### src/rtl/xif_sched_pkg.sv
`default_nettype none
// ============================================================================
// Module      : xif_sched_pkg
// Description : Shared types for the CV-X-IF issue scheduler: control FSM
//               state encoding, the per-entry control record and the default
//               accepted major opcode (custom-0), plus an instruction decode
//               helper used at push time.
// Revision    : 1.0 - initial release
// ============================================================================
package xif_sched_pkg;

    // Default accepted major opcode: custom-0
    localparam logic [6:0] OPCODE_CUSTOM0 = 7'b0001011;

    // Control FSM states (explicit 3-bit encoding)
    typedef enum logic [2:0] {
        ST_IDLE        = 3'd0,
        ST_WAIT_COMMIT = 3'd1,
        ST_DISPATCH    = 3'd2,
        ST_EXECUTE     = 3'd3,
        ST_RESULT      = 3'd4
    } sched_state_e;

    // Width-independent part of a queue entry. The id and operand fields
    // depend on the block parameters and are held alongside this record.
    typedef struct packed {
        logic [4:0] rd;     // destination register
        logic [9:0] funct;  // {funct7, funct3}
    } entry_ctl_t;

    // Extract the control record from an R-type encoded instruction
    function automatic entry_ctl_t decode_ctl(input logic [31:0] instr);
        entry_ctl_t ctl;
        ctl.rd    = instr[11:7];
        ctl.funct = {instr[31:25], instr[14:12]};
        return ctl;
    endfunction

endpackage : xif_sched_pkg
`default_nettype wire

### src/rtl/xif_sched_queue.sv
`default_nettype none
// ============================================================================
// Module      : xif_sched_queue
// Description : In-order circular buffer of offloaded instructions. Each
//               occupied entry carries commit/kill flags that are set by id
//               match on the commit channel, including the entry being pushed
//               in the same cycle.
// Ports       : i_push/i_push_*   - write a new entry at the tail
//               i_pop             - retire the head entry
//               i_commit_*        - commit/kill strobe with id
//               o_head_*          - head entry contents and flags
//               o_count           - number of occupied entries
// Revision    : 1.0 - initial release
// ============================================================================
module xif_sched_queue
    import xif_sched_pkg::*;
#(
    parameter int DEPTH = 4,
    parameter int ID_W  = 4,
    parameter int XLEN  = 32,
    localparam int PTR_W = (DEPTH > 1) ? $clog2(DEPTH) : 1,
    localparam int CNT_W = PTR_W + 1
) (
    input  logic              clk_i,
    input  logic              rst_i,
    input  logic              i_push,
    input  logic [ID_W-1:0]   i_push_id,
    input  entry_ctl_t        i_push_ctl,
    input  logic [XLEN-1:0]   i_push_rs1,
    input  logic [XLEN-1:0]   i_push_rs2,
    input  logic              i_pop,
    input  logic              i_commit_valid,
    input  logic [ID_W-1:0]   i_commit_id,
    input  logic              i_commit_kill,
    output logic [ID_W-1:0]   o_head_id,
    output entry_ctl_t        o_head_ctl,
    output logic [XLEN-1:0]   o_head_rs1,
    output logic [XLEN-1:0]   o_head_rs2,
    output logic              o_head_committed,
    output logic              o_head_killed,
    output logic [CNT_W-1:0]  o_count
);

    logic [ID_W-1:0]  r_id  [DEPTH];
    entry_ctl_t       r_ctl [DEPTH];
    logic [XLEN-1:0]  r_rs1 [DEPTH];
    logic [XLEN-1:0]  r_rs2 [DEPTH];
    logic [DEPTH-1:0] r_occ;
    logic [DEPTH-1:0] r_cmt;
    logic [DEPTH-1:0] r_kill;
    logic [PTR_W-1:0] r_head;
    logic [PTR_W-1:0] r_tail;
    logic [CNT_W-1:0] r_count;

    // A commit that targets the id being pushed this cycle lands on the new entry
    logic w_push_match;
    assign w_push_match = i_commit_valid && (i_commit_id == i_push_id);

    // Payload storage needs no reset: occupancy qualifies every read
    always_ff @(posedge clk_i) begin
        if (i_push) begin
            r_id[r_tail]  <= i_push_id;
            r_ctl[r_tail] <= i_push_ctl;
            r_rs1[r_tail] <= i_push_rs1;
            r_rs2[r_tail] <= i_push_rs2;
        end
    end

    always_ff @(posedge clk_i) begin
        if (rst_i) begin
            r_occ   <= '0;
            r_cmt   <= '0;
            r_kill  <= '0;
            r_head  <= '0;
            r_tail  <= '0;
            r_count <= '0;
        end else begin
            for (int i = 0; i < DEPTH; i++) begin
                if (i_commit_valid && r_occ[i] && (r_id[i] == i_commit_id)) begin
                    if (i_commit_kill) begin
                        r_kill[i] <= 1'b1;
                    end else begin
                        r_cmt[i] <= 1'b1;
                    end
                end
            end
            // The tail slot is never occupied when pushing, so these
            // assignments never collide with the id-match updates above.
            if (i_push) begin
                r_occ[r_tail]  <= 1'b1;
                r_cmt[r_tail]  <= w_push_match && !i_commit_kill;
                r_kill[r_tail] <= w_push_match && i_commit_kill;
                r_tail         <= r_tail + 1'b1;
            end
            if (i_pop) begin
                r_occ[r_head] <= 1'b0;
                r_head        <= r_head + 1'b1;
            end
            case ({i_push, i_pop})
                2'b10:   r_count <= r_count + 1'b1;
                2'b01:   r_count <= r_count - 1'b1;
                default: r_count <= r_count;
            endcase
        end
    end

    assign o_head_id        = r_id[r_head];
    assign o_head_ctl       = r_ctl[r_head];
    assign o_head_rs1       = r_rs1[r_head];
    assign o_head_rs2       = r_rs2[r_head];
    assign o_head_committed = r_cmt[r_head];
    assign o_head_killed    = r_kill[r_head];
    assign o_count          = r_count;

endmodule : xif_sched_queue
`default_nettype wire

### src/rtl/xif_issue_scheduler.sv
`default_nettype none
// ============================================================================
// Module      : xif_issue_scheduler
// Description : Coprocessor-side CV-X-IF controller. Accepts custom-0
//               instructions on the issue channel, queues them in order,
//               waits for commit/kill, dispatches committed ones to the EXU
//               one at a time and returns results with valid/ready.
// Ports       : issue_*   - issue request/response (response combinational)
//               commit_*  - commit/kill strobe by id
//               exu_*     - dispatch handshake, done pulse and result
//               result_*  - result channel, held stable until accepted
//               busy_o    - any entry queued or FSM not idle
// Revision    : 1.0 - initial release
// ============================================================================
module xif_issue_scheduler
    import xif_sched_pkg::*;
#(
    parameter int         X_ID_WIDTH = 4,
    parameter int         X_NUM_RS   = 2,
    parameter int         XLEN       = 32,
    parameter int         DEPTH      = 4,
    parameter logic [6:0] OPCODE     = OPCODE_CUSTOM0
) (
    input  logic                       clk_i,
    input  logic                       rst_i,
    input  logic                       issue_valid_i,
    output logic                       issue_ready_o,
    input  logic [31:0]                issue_req_instr_i,
    input  logic [X_ID_WIDTH-1:0]      issue_req_id_i,
    input  logic [X_NUM_RS*XLEN-1:0]   issue_req_rs_i,
    input  logic [X_NUM_RS-1:0]        issue_req_rs_valid_i,
    output logic                       issue_resp_accept_o,
    output logic                       issue_resp_writeback_o,
    input  logic                       commit_valid_i,
    input  logic [X_ID_WIDTH-1:0]      commit_id_i,
    input  logic                       commit_kill_i,
    output logic                       exu_valid_o,
    input  logic                       exu_ready_i,
    output logic [9:0]                 exu_funct_o,
    output logic [XLEN-1:0]            exu_op_a_o,
    output logic [XLEN-1:0]            exu_op_b_o,
    input  logic                       exu_done_i,
    input  logic [XLEN-1:0]            exu_result_i,
    output logic                       result_valid_o,
    input  logic                       result_ready_i,
    output logic [X_ID_WIDTH-1:0]      result_id_o,
    output logic [XLEN-1:0]            result_data_o,
    output logic [4:0]                 result_rd_o,
    output logic                       result_we_o,
    output logic                       busy_o
);

    localparam int PTR_W = (DEPTH > 1) ? $clog2(DEPTH) : 1;
    localparam int CNT_W = PTR_W + 1;

    // ---------------- issue decode ----------------
    logic             w_accept;
    logic [4:0]       w_rd;
    logic             w_not_full;
    logic             w_rs_ok;
    logic             w_push;
    logic             w_pop;
    logic [CNT_W-1:0] w_count;
    logic             w_unused_instr;

    assign w_accept   = (issue_req_instr_i[6:0] == OPCODE);
    assign w_rd       = issue_req_instr_i[11:7];
    assign w_not_full = (w_count < CNT_W'(DEPTH));
    assign w_rs_ok    = &issue_req_rs_valid_i;
    // Register-index fields are not needed: operand values arrive on the port
    assign w_unused_instr = ^issue_req_instr_i[24:15];

    // Responses are qualified by issue_valid_i so they idle low
    assign issue_resp_accept_o    = issue_valid_i && w_accept;
    assign issue_resp_writeback_o = issue_valid_i && w_accept && (w_rd != 5'd0);
    // Non-accepted instructions are always taken (and dropped) immediately
    assign issue_ready_o          = issue_valid_i && (w_accept ? (w_not_full && w_rs_ok) : 1'b1);
    assign w_push                 = issue_valid_i && w_accept && w_not_full && w_rs_ok;

    // ---------------- entry queue ----------------
    logic [X_ID_WIDTH-1:0] w_head_id;
    entry_ctl_t            w_head_ctl;
    logic [XLEN-1:0]       w_head_rs1;
    logic [XLEN-1:0]       w_head_rs2;
    logic                  w_head_committed;
    logic                  w_head_killed;

    xif_sched_queue #(
        .DEPTH (DEPTH),
        .ID_W  (X_ID_WIDTH),
        .XLEN  (XLEN)
    ) u_queue (
        .clk_i            (clk_i),
        .rst_i            (rst_i),
        .i_push           (w_push),
        .i_push_id        (issue_req_id_i),
        .i_push_ctl       (decode_ctl(issue_req_instr_i)),
        .i_push_rs1       (issue_req_rs_i[XLEN-1:0]),
        .i_push_rs2       (issue_req_rs_i[2*XLEN-1:XLEN]),
        .i_pop            (w_pop),
        .i_commit_valid   (commit_valid_i),
        .i_commit_id      (commit_id_i),
        .i_commit_kill    (commit_kill_i),
        .o_head_id        (w_head_id),
        .o_head_ctl       (w_head_ctl),
        .o_head_rs1       (w_head_rs1),
        .o_head_rs2       (w_head_rs2),
        .o_head_committed (w_head_committed),
        .o_head_killed    (w_head_killed),
        .o_count          (w_count)
    );

    // ---------------- control FSM ----------------
    sched_state_e          r_state;
    logic                  r_exu_valid;
    logic [9:0]            r_exu_funct;
    logic [XLEN-1:0]       r_exu_op_a;
    logic [XLEN-1:0]       r_exu_op_b;
    logic                  r_result_valid;
    logic [X_ID_WIDTH-1:0] r_result_id;
    logic [XLEN-1:0]       r_result_data;
    logic [4:0]            r_result_rd;
    logic                  r_result_we;

    // Head leaves the queue when killed or when its result is taken
    assign w_pop = ((r_state == ST_WAIT_COMMIT) && w_head_killed) ||
                   ((r_state == ST_RESULT) && result_ready_i);

    always_ff @(posedge clk_i) begin
        if (rst_i) begin
            r_state        <= ST_IDLE;
            r_exu_valid    <= 1'b0;
            r_exu_funct    <= '0;
            r_exu_op_a     <= '0;
            r_exu_op_b     <= '0;
            r_result_valid <= 1'b0;
            r_result_id    <= '0;
            r_result_data  <= '0;
            r_result_rd    <= '0;
            r_result_we    <= 1'b0;
        end else begin
            case (r_state)
                ST_IDLE: begin
                    // Looking at the push as well lets a fresh entry reach
                    // WAIT_COMMIT on the cycle it lands in the queue.
                    if ((w_count != '0) || w_push) begin
                        r_state <= ST_WAIT_COMMIT;
                    end
                end
                ST_WAIT_COMMIT: begin
                    if (w_head_killed) begin
                        r_state <= ST_IDLE;
                    end else if (w_head_committed) begin
                        r_state     <= ST_DISPATCH;
                        r_exu_valid <= 1'b1;
                        r_exu_funct <= w_head_ctl.funct;
                        r_exu_op_a  <= w_head_rs1;
                        r_exu_op_b  <= w_head_rs2;
                    end
                end
                ST_DISPATCH: begin
                    if (exu_ready_i) begin
                        r_exu_valid <= 1'b0;
                        r_state     <= ST_EXECUTE;
                    end
                end
                ST_EXECUTE: begin
                    if (exu_done_i) begin
                        r_result_valid <= 1'b1;
                        r_result_id    <= w_head_id;
                        r_result_data  <= exu_result_i;
                        r_result_rd    <= w_head_ctl.rd;
                        r_result_we    <= (w_head_ctl.rd != 5'd0);
                        r_state        <= ST_RESULT;
                    end
                end
                ST_RESULT: begin
                    if (result_ready_i) begin
                        r_result_valid <= 1'b0;
                        r_state        <= ST_IDLE;
                    end
                end
                default: r_state <= ST_IDLE;
            endcase
        end
    end

    assign exu_valid_o    = r_exu_valid;
    assign exu_funct_o    = r_exu_funct;
    assign exu_op_a_o     = r_exu_op_a;
    assign exu_op_b_o     = r_exu_op_b;
    assign result_valid_o = r_result_valid;
    assign result_id_o    = r_result_id;
    assign result_data_o  = r_result_data;
    assign result_rd_o    = r_result_rd;
    assign result_we_o    = r_result_we;
    assign busy_o         = (w_count != '0) || (r_state != ST_IDLE);

endmodule : xif_issue_scheduler
`default_nettype wire

### config.mk
export PLATFORM = asap7
export DESIGN_NAME = xif_issue_scheduler
export DESIGN_NICKNAME = d
export VERILOG_FILES = /design/src/rtl/xif_sched_pkg.sv /design/src/rtl/xif_sched_queue.sv /design/src/rtl/xif_issue_scheduler.sv
export SDC_FILE = /design/constraint.sdc
export NUM_CORES = 1
export LEC_CHECK = 0
export BUFFER_PORTS_ARGS = -buffer_cell BUFx2_ASAP7_75t_R
export CAP_MARGIN = 20
export CORE_MARGIN = 2
export CORE_UTILIZATION = 45
export CORNER = BC
export CTS_CLUSTER_SIZE = 20
export DETAILED_ROUTE_END_ITERATION = 10
export PLACE_DENSITY = 0.72
export SLEW_MARGIN = 20
export SYNTH_ARGS = -nofsm -noshare
export SYNTH_HDL_FRONTEND = slang
export SYNTH_SLANG_ARGS = --single-unit
### constraint.sdc
# times in ps, capacitances in fF
create_clock -name clk_i -period 210 [get_ports clk_i]
set_clock_uncertainty 10 [all_clocks]
set_input_delay 21 -clock clk_i [delete_from_list [all_inputs] [get_ports clk_i]]
set_output_delay 21 -clock clk_i [all_outputs]
set_load 5 [all_outputs]
==> results of run 1 <==
## Yosys cell counts
master    instances  share of area, %
AND4x1            3             0.099
NOR2x1           11              0.31
AO221x1           1             0.047
NAND3x2           1             0.095
BUFx2           116               2.7
AOI21x1           1             0.038
AOI211x1          6              0.34
DFFHQNx1        474                45
AO32x1            1             0.038
AO21x1          153               4.3
OR5x1             2             0.076
OAI22x1           2             0.095
OR3x1            27              0.77
OA211x2         213               8.1
XNOR2x2          18              0.94
OR4x1             8              0.27
NAND2x1         487                14
OR2x2            67               1.9
OA21x2          345                11
INVx1           241               3.4
NOR3x1            1             0.052
BUFx4f            2             0.076
AND3x1           28              0.80
AND5x1            4              0.15
AOI221x1          1             0.066
BUFx3            59               1.7
AO22x1            2             0.085
NAND3x1           2              0.10
BUFx6f            6              0.28
AND3x2            1             0.033
AND2x2           13              0.37
OAI21x1          66               2.5
## cell families (layout without fill, tap and decap cells)
kind of cell	Yosys count	count (layout)
xor+xnor	18	18
compound gates	791	791
flops	474	474
simple gates	655	657
buf+inv	424	1322
## worst max-delay path: stages, from the launching register on
cell	delay, ps
DFFHQNx1	40
AND3x1	24
AND3x4	24
NAND3x2	11
OR3x4	38
BUFx6f	16
BUFx12f	16
BUFx6f	20
NAND2x1	8
OA21x2	16
## layout make-up
class                   instances  area, sq um  area share (%)
clock buffers                  39         9.46            2.31
multi-input cells            1466          151            37.0
flip-flops and latches        474          138            33.8
repair buffers               1042         92.2            22.6
inverters                     241         10.6            2.60
well taps                     241         7.03            1.72
## layer usage
metal	global-route usage [%]	wire length, um
M2	24.2	3040
M5	2.07	256
M3	21.3	3990
M6	0	0
M7	0	0
M4	2.39	935
## cell usage in the layout (no fill, tap or decap), drive strengths merged, types with 3 or more instances in the layout
master and instances:
BUF 1081, NAND2 487, DFFHQN 474, OA21 345, INV 241, OA211 213, AO21 153, OR2 67
OAI21 66, AND3 29, OR3 29, XNOR2 18, AND2 13, NOR2 11, OR4 8, AOI211 6
AND5 4, AND4 3, NAND3 3
## flip-flops by register name (all words and copies together) (netlist names), named ones only
register / flops
exu_funct_o: 10
exu_op_a_o: 32
exu_op_b_o: 32
exu_valid_o: 1
r_state: 3
result_data_o: 32
result_id_o: 4
result_rd_o: 5
result_valid_o: 1
result_we_o: 1
u_queue.o_count: 3
u_queue.r_cmt: 4
u_queue.r_ctl: 60
u_queue.r_head: 2
u_queue.r_id: 16
u_queue.r_kill: 4
u_queue.r_occ: 4
u_queue.r_rs1: 128
u_queue.r_rs2: 128
u_queue.r_tail: 2
## timing repair
action                     CTS  global route
pin swaps                   51            15
hold buffers               575             1
setup buffers               27            30
resized for setup          158           112
hold endpoints to repair   402             2
setup endpoints to repair  427           448
cloned                      25            11
## path summary, 6_finish.rpt
path / to / slack (ps) / cells past startpoint
hold / removal: u_queue.r_ctl[0][7] / 4 / 6
hold reg to reg: u_queue.r_occ[1] / 32 / 1
setup / recovery: u_queue.r_rs1[2][5] / -37 / 9
setup reg to reg: u_queue.r_rs1[2][5] / -37 / 9
## stage by stage
step | total power [mW] | worst slack, ps | utilization (%) | hold WS, ps
after floorplan | 4.09 | -12.2 | - | 16.1
after global placement | 4.28 | -34.4 | 49.5 | 31.0
after CTS | 7.00 | -25.0 | 59.0 | 0.0119
after detailed placement | 4.28 | -34.1 | 49.5 | 30.7
final | 7.04 | -36.5 | 60.5 | 3.65
after global routing | 7.17 | -41.2 | 60.5 | 0.00665
## power by group
part	internal (mW)	switching (mW)
Sequential	3.47	0.0327
Combinational	0.614	0.501
Clock	1.25	1.17
Total	5.33	1.71
==> results_dict.tcl, run 1 <==
set metrics [dict create \
    min_path_type "primary input to register" \
    rows 96 \
    tritoncts "done" \
    ir_drop_mv 8.61 \
    vias 24837 \
    crit_required_ps 267 \
    postRouteAntennaNets 0 \
    maxSlewViolCount 0 \
    root_buffer "BUFx8" \
    stdcell_count 3503 \
    arrival_ps 304 \
    wl_per_cell_um 2.35 \
    outcome "finished with violations" \
    cts.reportedPaths.clkPinSlew_ps 15 \
    ios 268 \
    setup_slack_ps -36.5 \
    rsz0062_at_grt "true" \
    max-slew-margin-rel_pct 48.7 \
    synth-seq-cells 474 \
    drc 0 \
    finalCriticalPeriod_ps 247 \
    max_freq_mhz 4060 \
    clk_latency_ps 77 \
    fillers 3114 \
    setup_viol_count_final 434 \
    die_h_um 30.2 \
    crit_path_start "u_queue.o_count[2]" \
    gp_congestion 0.559 \
    max-cap-violations 0 \
    worst_pin_slew_ps 164 \
    nets 3398 \
    cts.htree.levels 1 \
    synthAdderAreaFrac_pct 0 \
    start_kind "register" \
    reg2reg_from "u_queue.o_count[2]" \
    crit_fanout 12 \
    timing.final.crit_share_pct 117 \
    placed_area_sq_um 335 \
    start_util_pct 45.5 \
    finalSetupTns_ps -10293 \
    netlist_area_sq_um 308 \
    cts_buffer_depth 3 \
    power.density_mw_per_mm2 17200 \
    grt_pass1_vias 22799 \
    grt-ovfl-total 0 \
    crit_type "register to register" \
    design_area_sq_um 409 \
    worst_setup_path_end_kind "register" \
    dp_hpwl_um 4880 \
    hp-start "issue_req_instr_i[29]" \
    synth_xor_area_share_pct 0.938 \
    layout-drive-gt1-share_pct 57.0 \
    synth_compound_gate_area_share_pct 27.1 \
    viasPerCell 7.09 \
    grt_pass1_wl_um 12300 \
    syn_inst 2362 \
    core_area_sq_um 676 \
    final_hold_viol_count 0 \
    dp.cells 2802 \
    violations "setup timing" \
    synth.distinct_cells 32 \
    synth_fp_nets 2508 \
    wl_um 8220 \
    synth-simple-area-share_pct 18.9 \
    antenna_cells 0 \
    p_leak_nw 334 \
    first_iter_violations 432 \
    yosysWarnings 1 \
    drt-pass1-iter-count 4 \
    die_w_um 30.2 \
    yosysSeqAreaShare_pct 44.9 \
    cts.sinks 474 \
    syn2layout_area_growth_pct 32.8 \
    synth_comb_area_leader "compound AO/OA/AOI/OAI gates" \
    grt_max_degree 46 \
    grtUsageTotal_pct 10.3 \
    io_buffers 257 \
    numCtsBuffers 27 \
    dieArea_sq_um 909 \
    syn_area_per_cell_sq_um 0.130 \
]
(Power assumes the default switching activity.)
==> inputs of run 2 (changes only) <==
REMOVE_ABC_BUFFERS = 1   (was not set)
==> results_dict.tcl, run 2 (synthesis results as in run 1) <==
set metrics [dict create \
    min_path_cells 6 \
    maxSlewViolCount 0 \
    tritoncts "done" \
    final_hold_viol_count 0 \
    wl_per_cell_um 2.31 \
    grt-ovfl-total 0 \
    postRouteAntennaNets 0 \
    io_buffers 257 \
    cts.reportedPaths.clkPinSlew_ps 15 \
    crit_fanout 7 \
    dp_hpwl_um 4780 \
    crit_path_start "u_queue.o_count[2]" \
    drc 0 \
    grt_pass1_vias 22586 \
    rrSetupSlack_ps -27 \
    placed_area_sq_um 334 \
    dieArea_sq_um 909 \
    start_util_pct 45.5 \
    wl_um 8100 \
    seq_area_sq_um 138 \
    reg2reg_to "u_queue.r_rs1[2][3]" \
    layout_commonest_cell "BUFx2" \
    reg2reg_depth 8 \
    core_area_sq_um 676 \
    numCtsBuffers 27 \
    rsz0062_at_grt "true" \
    power.density_mw_per_mm2 17100 \
    max-slew-margin-rel_pct 50.4 \
    crit_path_top_delay_cell "OR3x4" \
    largest_registers "u_queue.r_rs1 (128), u_queue.r_rs2 (128), u_queue.r_ctl (60)" \
    grtUsageTotal_pct 9.96 \
    max_freq_mhz 4210 \
    finalCriticalPeriod_ps 237 \
    ios 268 \
    worstPathCellList "AND3x2, AND3x4, NAND3x2, OR3x4, BUFx12f, BUFx12f, NAND2x2, OA21x2" \
    m3WireLength_um 3940 \
    drt-pass1-iter-count 5 \
    wl_m4_um 913 \
    violations "setup timing" \
    hold_end "u_queue.r_rs1[3][14]" \
    rows 96 \
    reg2reg_from "u_queue.o_count[2]" \
    multi_input_area_sq_um 150 \
    cts_buffer_depth 3 \
    antenna_cells 0 \
    crit_required_ps 264 \
    grt_max_degree 76 \
    max-cap-violations 0 \
    syn2layout_area_growth_pct 32.8 \
    worst_pin_slew_ps 159 \
    hp-start "issue_req_rs_i[14]" \
    fin_total_pwr_mw 6.98 \
    nets 3405 \
    grt_pass1_wl_um 12000 \
    cts.htree.levels 1 \
    ir_drop_mv 9.75 \
    viasPerCell 7.04 \
    first_iter_violations 526 \
    final_cell_mix "BUFx2 (844), DFFHQNx1 (472), NAND2x1 (402), OA21x2 (345), INVx1 (237)" \
    die_w_um 30.2 \
    clk_latency_ps 76 \
    max_stage_delay_ps 40 \
    cts.sinks 474 \
    vias 24713 \
    root_buffer "BUFx8" \
    cpMostUsedCell "BUFx12f" \
    layout-drive-gt1-share_pct 56.5 \
    gp_congestion 0.548 \
    setup_viol_count_final 444 \
    timing.final.crit_share_pct 113 \
    fillers 3138 \
    setup_slack_ps -27.4 \
    outcome "finished with violations" \
    min_path_type "primary input to register" \
    start_kind "register" \
    crit_type "register to register" \
    worst_setup_path_end_kind "register" \
    arrival_ps 291 \
    die_h_um 30.2 \
    design_area_sq_um 409 \
    p_leak_nw 336 \
    drt-m2-wl_um 3070 \
]
[run 2: area by class of cell]
type,count,area share (%)
Clock inverter,1,0.0357
Timing Repair Buffer,1048,22.8
Sequential cell,474,33.8
Clock buffer,39,2.26
Multi-Input combinational cell,1467,36.7
Inverter,241,2.60
Tap cell,241,1.72
[run 2: through the flow]
step	setup WS (ps)	TNS (ps)	util [%]	hold WS, ps	instances
CTS	-23.2	-7208	58.6	0.0198	3465
finish	-27.4	-8334	60.5	3.32	3511
global placement	-33.1	-9644	49.4	31.0	2804
global route	-30.9	-9957	60.5	0.318	3511
detailed placement	-35.3	-10128	49.4	30.3	2804
floorplan	-1266	-239357	-	5.73	2179
[run 2: report_power, final]
group / leakage, nW / internal, mW / switching (mW)
Combinational: 262 / 0.589 / 0.477
Clock: 9.12 / 1.22 / 1.18
Sequential: 64.7 / 3.47 / 0.0340
[run 2: timing repair]
item | CTS | global route
gates cloned | 22 | 26
pin swaps | 28 | 38
setup buffers | 28 | 24
resized for setup | 122 | 171
endpoints found under the setup margin | 429 | 460
hold endpoints to repair | 408 | 3
hold buffers | 572 | 2
[run 2: worst max-delay path, delay by kind of cell (launching register included)]
family | cells | cell delay (ps)
AOI/OAI and AO/OA | 1 | 16
buffers and inverters | 2 | 38
DFF | 1 | 40
and+or+nand+nor | 5 | 108
[run 2: how the worst max path moves through the flow]
stage                            to  slack, ps  cells after the start
3_3_place_gp      u_queue.r_kill[1]        -33                      7
2_1_floorplan        exu_funct_o[0]      -1266                      6
6_report        u_queue.r_rs1[2][3]        -27                      8
5_1_grt        u_queue.r_ctl[3][14]        -31                      9
4_1_cts        u_queue.r_rs1[2][19]        -23                      8
3_5_place_dp      u_queue.r_kill[1]        -35                      7
[run 2: metal layers]
layer  global-route usage (%)  vias up  part of all wire (%)
M1                          -     9589                     -
M4                       2.29      160                    11
M2                       23.9    13449                    38
M7                          0        -                     0
M3                       20.7     1515                    49
M5                       1.34        0                   2.1
M6                          0        0                     0
==> inputs of run 3 (changes only) <==
CORE_UTILIZATION = 50   (was 45)
PLACE_DENSITY = 0.78   (was 0.72)
==> results_dict.tcl, run 3 (synthesis results as in run 1) <==
set metrics [dict create \
    outcome "finished with violations" \
    violations "setup timing" \
    grtUsageTotal_pct 11.1 \
    postRouteAntennaNets 0 \
    drt-pass1-iter-count 4 \
    cts_buffer_depth 3 \
    min_path_type "primary input to register" \
    pre_cts_slack_ps -30.3 \
    start_util_pct 50.6 \
    viasPerCell 7.29 \
    fillers 2609 \
    nets 3403 \
    ios 268 \
    worst_pin_slew_ps 86.0 \
    internal_power_mw 5.26 \
    p_switching_mw 1.71 \
    fin_hold_ws_ps 1.89 \
    grt_pass1_vias 22951 \
    layout_commonest_cell "BUFx2" \
    cts.reportedPaths.clkPinSlew_ps 14 \
    grt-ovfl-total 0 \
    maxSlewViolCount 0 \
    worst_setup_path_end_kind "register" \
    first_iter_violations 508 \
    max-cap-violations 0 \
    setup_slack_ps -30.4 \
    arrival_ps 302 \
    drt-m2-wl_um 3030 \
    grt_pass1_wl_um 12200 \
    die_h_um 28.8 \
    drc 0 \
    numCtsBuffers 28 \
    finalCriticalPeriod_ps 240 \
    seqPwrFrac_pct 50.3 \
    clk_latency_ps 82 \
    ir_drop_mv 7.32 \
    crit_type "register to register" \
    grt_max_degree 45 \
    layout-drive-gt1-share_pct 56.1 \
    max_freq_mhz 4160 \
    crit_required_ps 271 \
    wl_per_cell_um 2.43 \
    fin_util_pct 66.6 \
    gp_congestion 0.565 \
    final_cell_mix "BUFx2 (835), DFFHQNx1 (470), NAND2x1 (414), OA21x2 (345), INVx1 (237)" \
    antenna_cells 0 \
    root_buffer "BUFx8" \
    wl_um 8380 \
    core_area_sq_um 608 \
    largest_registers "u_queue.r_rs1 (128), u_queue.r_rs2 (128), u_queue.r_ctl (60)" \
    crit_fanout 27 \
    rows 91 \
    cts.htree.levels 1 \
    max_stage_delay_ps 47 \
    power.density_mw_per_mm2 17200 \
    m3WireLength_um 4110 \
    start_kind "register" \
    tritoncts "done" \
    dp_hpwl_um 4690 \
    pwr-share-comb_pct 14.2 \
    setup_viol_count_final 439 \
    p_sw_share_pct 24.6 \
    worstPathCellList "AND3x1, AND3x4, NAND3x2, OR3x4, BUFx12f, BUFx3, OA21x2" \
    vias 25122 \
    timing.final.crit_share_pct 114 \
    finalSetupTns_ps -8991 \
    wl_m4_um 1050 \
    p_clk_share_pct 35.5 \
    p_leak_nw 330 \
    die_w_um 28.8 \
    max-slew-margin-rel_pct 73.1 \
    final_hold_viol_count 0 \
    rsz0062_at_grt "true" \
    io_buffers 257 \
    dieArea_sq_um 830 \
    syn2layout_area_growth_pct 31.4 \
    cts.sinks 474 \
    crit_path_top_delay_cell "OR3x4" \
]
[run 3: changes by cell type in the layout (fill, tap and decap cells not counted), moves of 8 or more]
cell     change
BUFx3       +18
NAND2x2     -12
NAND2x1     +12
BUFx12f      -8
BUFx2        -9
BUFx6f      -19
[run 3: cell type report]
class | instances | area (sq um) | area share, %
clock buffers | 32 | 9.16 | 2.26
clock inverters | 3 | 0.831 | 0.205
multi-input cells | 1470 | 150 | 37.1
flip-flops and latches | 474 | 138 | 34.2
well taps | 182 | 5.31 | 1.31
inverters | 241 | 10.6 | 2.63
repair buffers | 1042 | 90.3 | 22.3
[run 3: final timing paths]
kind / start / endpoint / slack (ps) / cells after the start
worst min register to register: u_queue.r_occ[1] / u_queue.r_occ[1] / 31 / 1
worst min-delay path: exu_result_i[2] / result_data_o[2] / 2 / 6
worst max register to register: u_queue.o_count[2] / u_queue.r_rs2[2][5] / -30 / 7
worst max-delay path: u_queue.o_count[2] / u_queue.r_rs2[2][5] / -30 / 7
[run 3: power groups by stage]
| stage | Clock [mW] | Sequential, mW | Combinational (mW) |
|---|---|---|---|
| 6_report | 2.47 | 3.51 | 0.988 |
| 5_1_grt | 2.57 | 3.51 | 1.02 |
| 4_1_cts | 2.48 | 3.51 | 0.932 |
| 3_5_place_dp | 0 | 3.62 | 0.676 |
| 3_3_place_gp | 0 | 3.62 | 0.669 |
| 2_1_floorplan | 0 | 3.64 | 0.418 |
[run 3: through the flow]
step	std cells	instance area, sq um	power [mW]
after global routing	3444	405	7.09
after floorplan	2179	293	4.06
final	3444	405	6.97
after global placement	2742	331	4.29
after detailed placement	2742	331	4.30
after CTS	3385	392	6.92
[run 3: what timing repair did]
action / CTS / global route
hold buffers: 566 / 10
endpoints found under the hold margin: 402 / 7
pin swaps: 19 / 49
setup endpoints to repair: 428 / 439
gates resized for setup: 93 / 144
gates cloned: 24 / 22
setup buffers: 20 / 30
[run 3: critical path: cells and delay by family (launching register included)]
family / cells / cell delay [ps]
AND/OR/NAND/NOR: 4 / 106
AO/OA/AOI/OAI: 1 / 16
buffers and inverters: 2 / 44
flip-flops: 1 / 40
[run 3: layer usage]
layer,up-vias,GRT usage (%),part of all wire (%)
M1,9584,-,-
M2,13549,26.2,36
M3,1825,23.1,49
M4,162,2.55,12
M5,2,1.56,2.3
M6,0,0,0.012
M7,-,0,0
